File: config.mk
export PLATFORM = asap7
export DESIGN_NAME = debounce_sync
export DESIGN_NICKNAME = d
export VERILOG_FILES = /design/src/rtl/debounce_sync_pkg.sv /design/src/rtl/debounce_chan.sv /design/src/rtl/debounce_sync.sv
export SDC_FILE = /design/constraint.sdc
export NUM_CORES = 1
export LEC_CHECK = 0
export ABC_AREA = 1
export BUFFER_PORTS_ARGS = -buffer_cell BUFx3_ASAP7_75t_R
export CAP_MARGIN = 20
export CORE_MARGIN = 1
export CORE_UTILIZATION = 50
export CORNER = TC
export CTS_CLUSTER_DIAMETER = 25
export DETAILED_ROUTE_END_ITERATION = 16
export GPL_TIMING_DRIVEN = 0
export HOLD_SLACK_MARGIN = 6.0
export PLACE_DENSITY = 0.79
export SKIP_CTS_REPAIR_TIMING = 1
export SLEW_MARGIN = 20
export SYNTH_ARGS = -nofsm -noshare
export SYNTH_HDL_FRONTEND = slang
export SYNTH_SLANG_ARGS = --single-unit
File: constraint.sdc
# times in ps, capacitances in fF
create_clock -name clk -period 270 [get_ports clk]
set_input_delay 54 -clock clk [delete_from_list [all_inputs] [get_ports clk]]
set_output_delay 54 -clock clk [all_outputs]
set_load 2 [all_outputs]
File: src/rtl/debounce_sync_pkg.sv
// Shared constants for the two-channel debouncer: production defaults and
// the reduced stability window used in simulation.
package debounce_sync_pkg;

  localparam int STABLE_CYCLES_DEFAULT = 50000;
  localparam int CNT_W_DEFAULT         = 16;
  localparam int STABLE_CYCLES_SIM     = 4;

endpackage : debounce_sync_pkg

File: src/rtl/debounce_chan.sv
// One debounced channel: 2-flop synchroniser, stability counter, and
// registered clean level with one-cycle rise/fall pulses.
module debounce_chan
  import debounce_sync_pkg::*;
#(
  parameter int STABLE_CYCLES = STABLE_CYCLES_DEFAULT,
  parameter int CNT_W         = CNT_W_DEFAULT
) (
  input  logic clk,
  input  logic rst,
  input  logic raw,
  output logic level,
  output logic rise,
  output logic fall
);

  localparam logic [CNT_W-1:0] CNT_MAX = CNT_W'(STABLE_CYCLES - 1);

  logic             r_sync0;
  logic             r_sync1;
  logic [CNT_W-1:0] r_cnt;
  logic             r_level;
  logic             r_rise;
  logic             r_fall;

  always_ff @(posedge clk) begin
    if (rst) begin
      r_sync0 <= 1'b0;
      r_sync1 <= 1'b0;
      r_cnt   <= '0;
      r_level <= 1'b0;
      r_rise  <= 1'b0;
      r_fall  <= 1'b0;
    end else begin
      r_sync0 <= raw;
      r_sync1 <= r_sync0;
      r_rise  <= 1'b0;
      r_fall  <= 1'b0;
      // Any agreement with the current level restarts the stability window.
      if (r_sync1 == r_level) begin
        r_cnt <= '0;
      end else if (r_cnt == CNT_MAX) begin
        r_level <= r_sync1;
        r_rise  <= r_sync1;
        r_fall  <= ~r_sync1;
        r_cnt   <= '0;
      end else begin
        r_cnt <= r_cnt + CNT_W'(1);
      end
    end
  end

  assign level = r_level;
  assign rise  = r_rise;
  assign fall  = r_fall;

  a_pulse_excl : assert property (@(posedge clk) disable iff (rst) !(r_rise && r_fall));
  a_cnt_bound  : assert property (@(posedge clk) disable iff (rst) r_cnt <= CNT_MAX);

endmodule : debounce_chan

File: src/rtl/debounce_sync.sv
// Two independent debounced channels (A, B) feeding a downstream flip-flop
// stage; every output comes straight from a channel register.
module debounce_sync
  import debounce_sync_pkg::*;
#(
  parameter int STABLE_CYCLES = STABLE_CYCLES_DEFAULT,
  parameter int CNT_W         = CNT_W_DEFAULT
) (
  input  logic clk,
  input  logic rst,
  input  logic raw_a,
  input  logic raw_b,
  output logic a,
  output logic b,
  output logic a_rise,
  output logic a_fall,
  output logic b_rise,
  output logic b_fall
);

  debounce_chan #(
    .STABLE_CYCLES (STABLE_CYCLES),
    .CNT_W         (CNT_W)
  ) u_chan_a (
    .clk   (clk),
    .rst   (rst),
    .raw   (raw_a),
    .level (a),
    .rise  (a_rise),
    .fall  (a_fall)
  );

  debounce_chan #(
    .STABLE_CYCLES (STABLE_CYCLES),
    .CNT_W         (CNT_W)
  ) u_chan_b (
    .clk   (clk),
    .rst   (rst),
    .raw   (raw_b),
    .level (b),
    .rise  (b_rise),
    .fall  (b_fall)
  );

endmodule : debounce_sync

======== Word-level counts from Yosys, hierarchy flattened ========
Cells that the tools add are included.
cells by class
  equal/unequal tests ..................... 4
  add/subtract/negate cells ............... 2
  reduce and logical (&&, ||, !) cells .... 6
  bitwise logic cells ..................... 6
operator list
  operator               count
  $add 16x1->16 const B  2
  $eq 16x16->1 const B   2
  $reduce_or 3->1        4
  $not 1->1              6
  $reduce_and 2->1       2
  $eq 1x1->1             2
word-level totals
  input bits .............................. 4
  flip-flop bits (word level) ............. 42
  output and inout port bits .............. 6
  word-level logic and storage cells ...... 30

======== Longest topological paths before layout ========
Gate-level depths: netlist of run 1.
  depth after elaboration ................. 3
  gate-level depth with buffers ........... 7
  depth with buffers taken out ............ 7

======== Modules after synthesis ========
A second synthesis of run 1 with hierarchy kept.
second synthesis, totals
  cells, all modules ...................... 324
  area total of the unflattened synthesis .. 39.162 µm²
modules (own cells, without submodules)
  module         cells each  area each (µm²)  instances  sequential area each (µm²)
  debounce_chan  162         19.581           2          6.124

======== Least setup slack after synthesis of run 1 ========
No wires, ideal clock.
  path type ............................... reg2reg
  start point ............................. register u_chan_a.r_cnt[7]
  end point ............................... register u_chan_a.r_cnt[11]
  arrival ................................. 221.1 ps
  setup slack ............................. 27.7 ps
  setup time .............................. 21.2 ps
  path buffers ............................ 0
  data required time ...................... 248.8 ps
  cell stages (with the launch flop) ...... 8
  clock period less this slack ............ 242.3 ps
  path through ............................ DFFHQNx1 > INVx2 > NOR2x2 > NAND2x2 > NOR2x2 > AOI21x1 > INVx6 > AOI21x1
on the way
  longest elaborated chain between the ends .. 2
  elaborated cells on any way between the ends .. 3
  those cells by class .................... add/sub: 1; eq/ne: 1; reduce/logical: 1
ends and longest elaborated chain
  what                                                                   RTL line             source
  from (decl)                                                            debounce_chan.sv:21  logic [CNT_W-1:0] r_cnt;
  from (signal assigned)                                                 debounce_chan.sv:48  r_cnt <= r_cnt + CNT_W'(1);
  parallel branches: the longest is 2 deep, another holds $add 16x1->16  n/a
Parallel ways; which one is timed is not known.
A chain may end at the register's enable or synchronous reset.

======== Worst setup path in the final report of run 1 ========
  start point ............................. register u_chan_b.r_cnt[8]
  end point ............................... register u_chan_b.r_cnt[13]
on the way
  longest elaborated chain between the ends .. 2
  elaborated cells on any way between the ends .. 3
  those cells by class .................... add/sub: 1; eq/ne: 1; reduce/logical: 1
ends and longest elaborated chain
  what                                                                   RTL line
  from (decl)                                                            debounce_chan.sv:21
  from (signal assigned)                                                 debounce_chan.sv:48
  parallel branches: the longest is 2 deep, another holds $add 16x1->16  n/a
Parallel ways; which one is timed is not known.

==> summary.txt, run 1 <==
Die
  • Row cnt: 30
  • Starting density of the core: approximately half
  • Die H: 10.3 µm
  • Die X: between 10 and 15 µm
  • Die area: between 100 and 150 µm²
  • CORE AREA: ~67 µm²
  • IO Count: 10

Routing
  • Detailed-route vias per instance: roughly 5.7
  • M3 routed WL: ~240 µm
  • DR WL/cell: ~1.3 µm
  • Residual DRC count: 0
  • DR iter-0 viols: 37
  • Wl on M2: 190 µm
  • Vias: 2014
  • M4 WL: 15 µm
  • Total wire length: 458 µm
  • Final ANT Viol Nets: 0
  • First drt pass iteration count: 3

Logic synthesis
  • Top cell type's share of synthesized area: 35.6%
  • Number of synthesis warnings: 1
  • Mapped Cells: around 270
  • Yosys top cell by area: DFFHQNx1
  • Most frequent cell after synthesis: NOR2x1
  • Syn Area/Cell: approximately 0.13 µm²
  • Sequential-to-total area share from yosys stat: a little over a third
  • Async S/R FF share, synth: 0%
  • Syn Nets: ~280
  • Synth unique cells: 25
  • Top_reg_cell synth: DFFHQNx1
  • Synth Cell Area: about 34 µm²
  • Post-synthesis sequential element count: 42
  • Dominant cells by area after synthesis: DFFHQNx1 (36%), NOR2x1 (13%), NAND2x1 (11%), AOI21x1 (7.1%), AND2x2 (5.3%)
  • Post-synth top cells: NOR2x1 (51), DFFHQNx1 (42), NAND2x1 (42)

STA
  • Fin worst setup slack: approximately 14 ps
  • Setup TNS: 0 ps
  • Setup violations, final: 0
  • Fin. max-slew vios: 0
  • Hold violation count in the final report: 0
  • RSZ-0062 raised after global routing: false
  • Clock Skew: ~6.0 ps
  • Worst Tran Pin Value: 85.8 ps
  • Slew margin rel.: around 73%
  • Tcrit/Tclk final: a little over nine tenths
  • Max Clock Freq: roughly 3900 MHz
  • Final Critical Period: between 200 and 300 ps

Clock tree
  • H-tree depth: 2
  • Root buffer cell: BUFx2
  • Clock transition at path regs: 45 ps
  • Sink Count: 42
  • CTS tree: built
  • Total CTS buffers: 5
  • CTS Buffer Depth: 2
  • Skew-Pair Late Insertion Delay: 57 ps

Power and ir drop
  • Flop pwr share: 51.4%
  • Clk pwr share: 46.2%
  • Psw: 0.0758 mW
  • PD cells: 9180 mW/mm²
  • Combinational fraction of design power: 2.4%
  • Leakage: between 30 and 40 nW
  • Sw Ratio: approximately a fifth
  • Peak supply drop: around 3.7 mV
  • Internal: between 0.2 and 0.3 mW

Finish
  • Inserted Diodes: 0
  • Non-filler instance count after layout: roughly 350
  • # nets final: 297
  • Area Overhead vs Synth: 13.2%
  • Final core utilization: between 50 and 60%
  • Share of cells above drive strength 1: 25.2%

Global route
  • First-pass GRT wire length: between 800 and 900 µm
  • Pin count of the biggest net entering global routing: 16
  • Total grt overflow: 0
  • All-layer global routing usage: around 5.7%
  • Vias in the first global route: 1979

Setup path
  • CP Capture Type: flop
  • Cell depth of the worst flop-to-flop path: 7
  • Crit. path cell count: 7
  • WP buf/inv: 2
  • Worst endpoint required time: between 300 and 400 ps
  • Max stage delay on crit path: about 73 ps
  • Most frequent CP cell: NOR2x1
  • CP top delay family: flip-flops
  • Slowest CP cell: DFFHQNx1
  • Crit path DAT: between 200 and 300 ps
  • CP cell instances: NOR2x1 -> INVx1 -> NOR2x1 -> NAND2x1 -> OAI21x1 -> BUFx3 -> AOI21x1
  • Crit Path Max Fanout: 10
  • Critical path launch point type: flop
  • Critical path class: reg2reg

Run
  • Max-Cap Viols: 0

Placed design
  • GPL Wtd Cong: 0.524
  • Post-DP HPWL: 351 µm
  • Port bufs: 9
  • Pre-CTS setup slack: roughly 4.2 ps
  • Placed Cells: around 340

Min path
  • Min-Delay Path Class: in2reg
  • Hold path depth: 3

Run status
  • Outcome: complete, no violations
[power by group through the flow]
stage	clock network (mW)	registers, mW	logic (mW)
global route	0.171	0.184	0.00886
floorplan	0	0.193	0.00548
global placement	0	0.193	0.00718
finish	0.165	0.184	0.00843
CTS	0.166	0.184	0.00730
detailed placement	0	0.193	0.00726
[placed cells by master (no fill, tap or decap), drive strengths merged, types with 8 or more instances in the layout]
master,Yosys,routed
INV,35,35
AO21,8,8
AND2,22,22
DFFHQN,42,42
NOR2,59,59
XOR2,11,11
BUF,3,24
AOI21,21,21
NAND3,11,11
NAND2,45,45
[tightest hold or removal path, cell delays in order]
cell    delay [ps]
BUFx2           13
BUFx3           17
NOR2x1           8
[state kept, by name (all words and copies together), names as in the netlist]
| signal | cells |
|---|---|
| u_chan_b.r_sync1 | 1 |
| u_chan_a.r_sync1 | 1 |
| u_chan_a.fall | 1 |
| u_chan_b.level | 1 |
| u_chan_b.r_cnt | 16 |
| u_chan_b.fall | 1 |
| u_chan_a.rise | 1 |
| u_chan_b.rise | 1 |
| u_chan_a.level | 1 |
| u_chan_b.r_sync0 | 1 |
| u_chan_a.r_cnt | 16 |
| u_chan_a.r_sync0 | 1 |
[cells by family (layout without fill, tap and decap cells)]
group           after synthesis  after routing  synth area share (%)
simple gates                148            148                  43.1
compound gates               32             32                  10.1
xor+xnor                     12             12                  5.59
buf+inv                      38             60                  5.59
flops                        42             42                  35.6
[path summary, 6_finish.rpt]
| kind | startpoint | endpoint | slack, ps |
|---|---|---|---|
| setup / recovery | u_chan_b.r_cnt[8]$_SDFF_PP0_ | u_chan_b.r_cnt[13]$_SDFF_PP0_ | 14 |
| hold / removal | rst | u_chan_b.r_sync1$_SDFF_PP0_ | 13 |
| setup reg to reg | u_chan_b.r_cnt[8]$_SDFF_PP0_ | u_chan_b.r_cnt[13]$_SDFF_PP0_ | 14 |
| hold reg to reg | u_chan_b.r_sync0$_SDFF_PP0_ | u_chan_b.r_sync1$_SDFF_PP0_ | 46 |
[metrics by stage]
step | area [µm²] | hold slack [ps] | power (mW)
floorplan | 34.4 | 47.7 | 0.198
global placement | 36.9 | 48.2 | 0.200
detailed placement | 36.9 | 48.8 | 0.200
CTS | 38.5 | -3.05 | 0.357
global route | 39.0 | 10.6 | 0.364
finish | 39.0 | 12.9 | 0.358
[routing by layer]
layer,vias up,GRT usage [%],share of wire [%]
M5,0,1.99,3.1
M1,873,-,-
M4,14,1.57,3.3
M6,0,0,0
M3,34,12.1,52
M7,-,0,0
M2,1093,12.0,41
[area by class of cell]
| class | instances | area (µm²) |
|---|---|---|
| Multi-Input combinational cell | 192 | 20.2 |
| Inverter | 35 | 1.62 |
| Buffer | 3 | 0.306 |
| Clock inverter | 1 | 0.321 |
| Clock buffer | 7 | 1.24 |
| Fill cell | 365 | 28.0 |
| Timing Repair Buffer | 14 | 1.24 |
| Sequential cell | 42 | 12.2 |
| Tap cell | 60 | 1.75 |
(Power assumes the default switching activity.)
==> run 2, diff against run 1 <==
--- a/config.mk
+++ b/config.mk
@@ -9,3 +9,2 @@
 export BUFFER_PORTS_ARGS = -buffer_cell BUFx3_ASAP7_75t_R
-export CAP_MARGIN = 20
 export CORE_MARGIN = 1
@@ -17,3 +16,3 @@
 export HOLD_SLACK_MARGIN = 6.0
-export PLACE_DENSITY = 0.79
+export PLACE_DENSITY_LB_ADDON = 0.05
 export SKIP_CTS_REPAIR_TIMING = 1
==> constraint.sdc (replaced) <==
# times in ps, capacitances in fF
create_clock -name clk -period 270 [get_ports clk]
set_input_delay 0 -clock clk [delete_from_list [all_inputs] [get_ports clk]]
set_output_delay 0 -clock clk [all_outputs]
set_load 2 [all_outputs]
==> summary.txt, run 2 (same netlist as run 1, synthesis figures left out) <==
Finish
  • Area Overhead vs Synth: 13.5%
  • Share of cells above drive strength 1: 28.1% (+2.9 points)
  • Most frequent cells in the layout: NOR2x1 (51), NAND2x1 (42), DFFHQNx1 (42), INVx1 (33)
  • # nets final: 309 (+4.0%)
  • Leading cell type in the layout, fill and taps excluded: NOR2x1
  • Biggest regs: u_chan_a.r_cnt (16), u_chan_b.r_cnt (16)
  • Inserted Diodes: 0 (unchanged)

Setup path
  • R2r startpoint: u_chan_b.r_cnt[8]$_SDFF_PP0_
  • Critical path class: reg2reg
  • WP buf/inv: 2 (unchanged)
  • Critical Path Source: u_chan_b.r_cnt[8]$_SDFF_PP0_
  • Crit. path cell count: 7 (unchanged)
  • Crit path DAT: 298 ps (about the same)
  • FF-to-FF End: u_chan_b.r_cnt[10]$_SDFF_PP0_
  • Worst endpoint required time: 311 ps (about the same)
  • Cell depth of the worst flop-to-flop path: 7 (unchanged)
  • Crit Path Max Fanout: 10 (unchanged)
  • Most frequent CP cell: NOR2x1
  • Crit path to: u_chan_b.r_cnt[10]$_SDFF_PP0_
  • CP cell instances: NOR2x1 -> INVx1 -> NOR2x1 -> NAND2x1 -> OAI21x1 -> BUFx3 -> AOI21x1
  • Flop2flop setup slack: 13 ps (about the same)
  • CP top delay family: flip-flops
  • Slowest CP cell: DFFHQNx1
  • Critical path launch point type: flop
  • Max stage delay on crit path: 73 ps (about the same)
  • CP Capture Type: flop

Routing
  • Final ANT Viol Nets: 0 (unchanged)
  • Total wire length: 463 µm (+1.1%)
  • Detailed-route vias per instance: 5.49 (-3.5%)
  • Wl on M2: 188 µm (-1.1%)
  • Residual DRC count: 0 (unchanged)
  • First drt pass iteration count: 2 (-1)
  • M3 routed WL: 247 µm (+3.3%)
  • M4 WL: 14 µm (-6.7%)
  • DR WL/cell: 1.27 µm (-2.2%)
  • DR iter-0 viols: 25 (-32%)
  • Vias: 2010 (-0.20%)

STA
  • Max Clock Freq: 3890 MHz (-0.57%)
  • WHS: 11.8 ps (-1.06 ps)
  • Tcrit/Tclk final: 95.2% (+0.54 points)
  • RSZ-0062 raised after global routing: false
  • Clock Skew: 5.80 ps (-0.178 ps)
  • Final Critical Period: 257 ps (+1.45 ps)
  • Slew margin rel.: 72.3% (-0.90 points)
  • Hold violation count in the final report: 0 (unchanged)
  • Worst Tran Pin Value: 88.7 ps (+2.88 ps)
  • Fin worst setup slack: 13.0 ps (-1.45 ps)
  • Setup violations, final: 0 (unchanged)
  • Fin. max-slew vios: 0 (unchanged)

Die
  • Die X: 10.3 µm (unchanged)
  • Row cnt: 30 (unchanged)
  • Die area: 106 µm² (unchanged)
  • Starting density of the core: 51.4% (unchanged)
  • Die H: 10.3 µm (unchanged)
  • IO Count: 10 (unchanged)
  • CORE AREA: 66.9 µm² (unchanged)

Placed design
  • Pre-CTS setup slack: 0.307 ps (-3.93 ps)
  • GPL Wtd Cong: 0.547 (+4.3%)
  • Post-DP HPWL: 344 µm (-2.0%)
  • Port bufs: 9 (unchanged)

Global route
  • Total grt overflow: 0 (unchanged)
  • All-layer global routing usage: 5.50% (-0.22 points)
  • Vias in the first global route: 1889 (-4.5%)
  • First-pass GRT wire length: 774 µm (-4.2%)
  • Pin count of the biggest net entering global routing: 15 (-1)

Power and ir drop
  • Combinational fraction of design power: 3.8% (+1.4 points)
  • Psw: 0.0723 mW (-4.6%)
  • Leakage: 33.3 nW (+0.20%)
  • Clk pwr share: 34.9% (-11 points)
  • Sw Ratio: 24.1% (+2.9 points)
  • Internal: 0.228 mW (-19%)
  • PD cells: 7680 mW/mm² (-16%)
  • Flop pwr share: 61.3% (+9.9 points)
  • Peak supply drop: 2.04 mV (-45%)

Clock tree
  • Total CTS buffers: 5 (unchanged)
  • CTS tree: built
  • Skew-Pair Late Insertion Delay: 56 ps (about the same)
  • H-tree depth: 2 (unchanged)
  • Root buffer cell: BUFx2
  • Sink Count: 42 (unchanged)
  • CTS Buffer Depth: 2 (unchanged)
  • Clock transition at path regs: 42 ps (-3 ps)

Run
  • Max-Cap Viols: 0 (unchanged)

Run status
  • Outcome: complete, no violations

Min path
  • Min-Delay Path Class: in2reg
[run 2: changes by cell type in the layout (fill, tap and decap cells not counted), sizes merged]
cell / previous run / this run
INV: 35 / 37
BUF: 24 / 35
CKINVDC: 1 / 0
[run 2: worst min-delay path by stage]
stage	from	end	slack, ps	cells after the start
after floorplan	rst	u_chan_a.r_sync1$_SDFF_PP0_	-5	1
after global placement	rst	u_chan_a.r_sync1$_SDFF_PP0_	13	2
after detailed placement	rst	u_chan_b.r_sync1$_SDFF_PP0_	14	2
after CTS	rst	u_chan_b.r_sync1$_SDFF_PP0_	-56	2
after global routing	rst	u_chan_b.r_sync1$_SDFF_PP0_	11	6
final	rst	u_chan_b.r_sync1$_SDFF_PP0_	12	6
[run 2: final cells by class]
type | instances | area [µm²]
buffer | 3 | 0.306
clock buffer | 6 | 0.569
clock inverter | 2 | 0.190
fill | 380 | 27.9
inverter | 35 | 1.62
multi-input combinational | 192 | 20.2
sequential | 42 | 12.2
tap | 60 | 1.75
timing repair buffer | 26 | 2.14
[run 2: routing by layer]
layer  up-vias  global-route usage [%]  part of all wire [%]
M7           -                       0                     0
M6           0                       0                     0
M5           0                    1.75                   2.8
M4          13                    1.57                   3.0
M3          31                    11.8                    53
M2        1069                    11.4                    41
M1         897                       -                     -
[run 2: power by group through the flow]
| stage | Combinational (mW) | Sequential, mW | Clock [mW] |
|---|---|---|---|
| global placement | 0.00728 | 0.193 | 0 |
| finish | 0.0113 | 0.184 | 0.105 |
| CTS | 0.00730 | 0.184 | 0.107 |
| global route | 0.0118 | 0.184 | 0.112 |
| detailed placement | 0.00727 | 0.193 | 0 |
| floorplan | 0.00548 | 0.193 | 0 |
[run 2: per-stage QoR]
| stage | utilization [%] | instance area, µm² | cells | TNS [ps] | total power [mW] |
|---|---|---|---|---|---|
| 3_3_place_gp | 55.2 | 36.9 | 341 | 0 | 0.200 |
| 4_1_cts | 56.3 | 37.7 | 349 | -14.0 | 0.299 |
| 5_1_grt | 58.4 | 39.1 | 366 | 0 | 0.308 |
| 6_report | 58.4 | 39.1 | 366 | 0 | 0.300 |
| 2_1_floorplan | - | 34.4 | 272 | 0 | 0.198 |
| 3_5_place_dp | 55.2 | 36.9 | 341 | 0 | 0.200 |
[run 2: worst min-delay path, stage by stage]
cell	delay, ps
BUFx2	13
BUFx2	16
BUFx2	16
BUFx3	15
BUFx2	19
NOR2x1	9
==> run 3, diff against run 2 <==
Settings changed: ABC_AREA 1 to default, RECOVER_POWER from default to 25, SLEW_MARGIN 20 to 40.
==> summary.txt, run 3 <==
Run status
  • Outcome: finished with violations
  • Failing checks: setup timing

Setup path
  • Crit Path Max Fanout: 7 (-3)
  • Critical path class: reg2reg
  • Worst endpoint required time: 313 ps (+2 ps)
  • Critical path launch point type: flop
  • Cell depth of the worst flop-to-flop path: 6 (-1)
  • Crit path DAT: 321 ps (+23 ps)
  • CP Capture Type: flop

Die
  • Starting density of the core: 52.5% (+1.0 points)
  • Die X: 9.33 µm (-9.4%)
  • Die area: 87.0 µm² (-18%)
  • CORE AREA: 51.2 µm² (-24%)
  • IO Count: 10 (unchanged)
  • Die H: 9.33 µm (-9.4%)
  • Row cnt: 26 (-13%)

Logic synthesis
  • Most frequent cell after synthesis: DFFHQNx1
  • Syn Area/Cell: 0.138 µm² (+9.4%)
  • Post-synthesis adder-cell area fraction: 0% (unchanged)
  • Top_reg_cell synth: DFFHQNx1
  • Post-synth top cells: DFFHQNx1 (42), INVx1 (19), OR3x1 (17)
  • Largest family of logic cells by synthesized area: simple AND/OR/NAND/NOR gates
  • Synth Cell Area: 26.8 µm² (-22%)
  • Async S/R FF share, synth: 0% (unchanged)
  • Number of synthesis warnings: 1 (unchanged)
  • Simple-gate share of the synthesized area: 35.0% (-8.1 points)
  • Yosys top cell by area: DFFHQNx1
  • Mapped Cells: 194 (-29%)
  • Compound-Gate Fraction of Synth Area: 8.31% (-1.8 points)
  • Post-synthesis sequential element count: 42 (unchanged)
  • Synth unique cells: 23 (-8.0%)
  • XOR/XNOR Fraction of Synth Area: 5.98% (+0.38 points)
  • Top cell type's share of synthesized area: 45.6% (+10 points)
  • Syn Nets: 198 (-28%)
  • Sequential-to-total area share from yosys stat: 45.6% (+10 points)
  • Dominant cells by area after synthesis: DFFHQNx1 (46%), OR3x1 (5.5%), AND3x1 (5.2%), NAND2x1 (4.6%), OAI21x1 (4.3%)

Routing
  • Detailed-route vias per instance: 6.09 (+11%)
  • DR WL/cell: 1.48 µm (+17%)
  • First drt pass iteration count: 4 (+2)
  • Residual DRC count: 0 (unchanged)
  • Final ANT Viol Nets: 0 (unchanged)
  • Total wire length: 434 µm (-6.3%)
  • Vias: 1790 (-11%)
  • DR iter-0 viols: 15 (-40%)

Clock tree
  • Total CTS buffers: 5 (unchanged)
  • CTS tree: built
  • Clock transition at path regs: 42 ps (about the same)
  • Root buffer cell: BUFx2
  • Skew-Pair Late Insertion Delay: 55 ps (about the same)
  • H-tree depth: 2 (unchanged)
  • Sink Count: 42 (unchanged)
  • CTS Buffer Depth: 2 (unchanged)

STA
  • Tcrit/Tclk final: 103% (+7.8 points)
  • RSZ-0062 raised after global routing: true
  • Worst Tran Pin Value: 57.4 ps (-31.3 ps)
  • WHS: 19.5 ps (+7.65 ps)
  • Max Clock Freq: 3600 MHz (-7.6%)
  • Setup violations, final: 8 (+8)
  • Final Critical Period: 278 ps (+21.1 ps)
  • Fin. max-slew vios: 0 (unchanged)
  • Slew margin rel.: 82.1% (+9.8 points)
  • Fin worst setup slack: -8.09 ps (-21.1 ps)
  • Hold violation count in the final report: 0 (unchanged)
  • Clock Skew: 6.67 ps (+0.870 ps)

Global route
  • Total grt overflow: 0 (unchanged)
  • First-pass GRT wire length: 669 µm (-14%)
  • Vias in the first global route: 1599 (-15%)
  • All-layer global routing usage: 5.84% (+0.34 points)
  • Pin count of the biggest net entering global routing: 14 (-1)

Finish
  • Share of cells above drive strength 1: 40.1% (+12 points)
  • Post-route cell area: 33.0 µm² (-16%)
  • Final core utilization: 64.4% (+6.1 points)
  • Inserted Diodes: 0 (unchanged)
  • # nets final: 245 (-21%)
  • Area of the multi-input gates: 13.4 µm² (-34%)
  • Fillers: 256 (-33%)
  • Most frequent cells in the layout: DFFHQNx1 (41), BUFx2 (25), BUFx3 (21), INVx1 (19), OR3x1 (17)
  • Biggest regs: u_chan_a.r_cnt (16), u_chan_b.r_cnt (16)
  • FF+latch area: 12.3 µm² (+0.12%)
  • Area Overhead vs Synth: 22.8%
  • Leading cell type in the layout, fill and taps excluded: DFFHQNx1

Placed design
  • Port bufs: 9 (unchanged)
  • GPL Wtd Cong: 0.577 (+5.6%)
  • Post-DP HPWL: 285 µm (-17%)
  • Placed Area: 29.1 µm² (-21%)

Min path
  • Min-Delay Path Class: in2reg
  • Hold path depth: 6 (unchanged)

Power and ir drop
  • Peak supply drop: 4.48 mV (+120%)
  • Leakage: 33.1 nW (-0.65%)
  • PD cells: 9600 mW/mm² (+25%)
  • Power Total: 0.316 mW (+5.5%)

Run
  • Max-Cap Viols: 0 (unchanged)
## run 3: changes by cell type in the layout (fill, tap and decap cells not counted), sizes merged, moves of 9 or more
cell,before,now
AND2,22,13
AND3,3,21
AOI21,21,0
BUF,35,53
INV,37,20
NAND2,45,14
NAND3,11,0
NOR2,59,4
OR3,1,17
OR4,0,10
## run 3: metal layers
| metal | routed length [µm] | GRT usage, % | up-vias |
|---|---|---|---|
| M2 | 190 | 14.3 | 959 |
| M3 | 209 | 10.7 | 65 |
| M4 | 29 | 2.11 | 8 |
| M1 | - | - | 758 |
| M5 | 5 | 1.47 | 0 |
| M6 | 0 | 0 | 0 |
| M7 | 0 | 0 | - |
## run 3: per-stage QoR
stage          setup WS, ps  std cells  TNS (ps)
2_1_floorplan          4.12        194         0
3_5_place_dp          -7.37        255     -23.4
4_1_cts               -18.6        263     -94.4
3_3_place_gp          -5.21        255     -6.80
6_report              -8.09        294     -27.6
5_1_grt               -11.8        294     -49.4
## run 3: layout make-up
class,count,share of cell area [%]
timing repair buffer,40,10.2
clock buffer,7,2.65
tap,52,4.60
inverter,19,2.52
clock inverter,1,0.221
sequential,42,37.2
buffer,6,2.03
multi-input combinational,127,40.6
## run 3: worst paths after layout
path	from	end	slack, ps
setup / recovery	u_chan_a.r_cnt[0]$_SDFF_PP0_	u_chan_a.r_cnt[8]$_SDFF_PP0_	-8
hold / removal	rst	u_chan_b.r_sync1$_SDFF_PP0_	19
setup reg to reg	u_chan_a.r_cnt[0]$_SDFF_PP0_	u_chan_a.r_cnt[8]$_SDFF_PP0_	-8
hold reg to reg	u_chan_b.r_sync0$_SDFF_PP0_	u_chan_b.r_sync1$_SDFF_PP0_	48
## run 3: cells by family (layout without fill, tap and decap cells)
kind of cell / Yosys count / in the layout
buffers and inverters: 25 / 73
AND/OR/NAND/NOR: 97 / 97
XOR/XNOR: 10 / 10
flip-flops: 42 / 42
AO/OA/AOI/OAI: 20 / 20
## run 3: where the power goes
part	leakage, nW	total (mW)	internal, mW	switching [mW]
Combinational	22.7	0.0104	0.00629	0.00411
Clock	1.20	0.122	0.0607	0.0611
Sequential	9.27	0.184	0.183	0.000971
Total	33.1	0.316	0.250	0.0662
## run 3: critical path, stage by stage, from the launching register on
cell and delay [ps]:
DFFHQNx2 79, OR5x1 56, BUFx6f 22, OR3x1 32
BUFx6f 23, XOR2x2 34, AND2x4 18
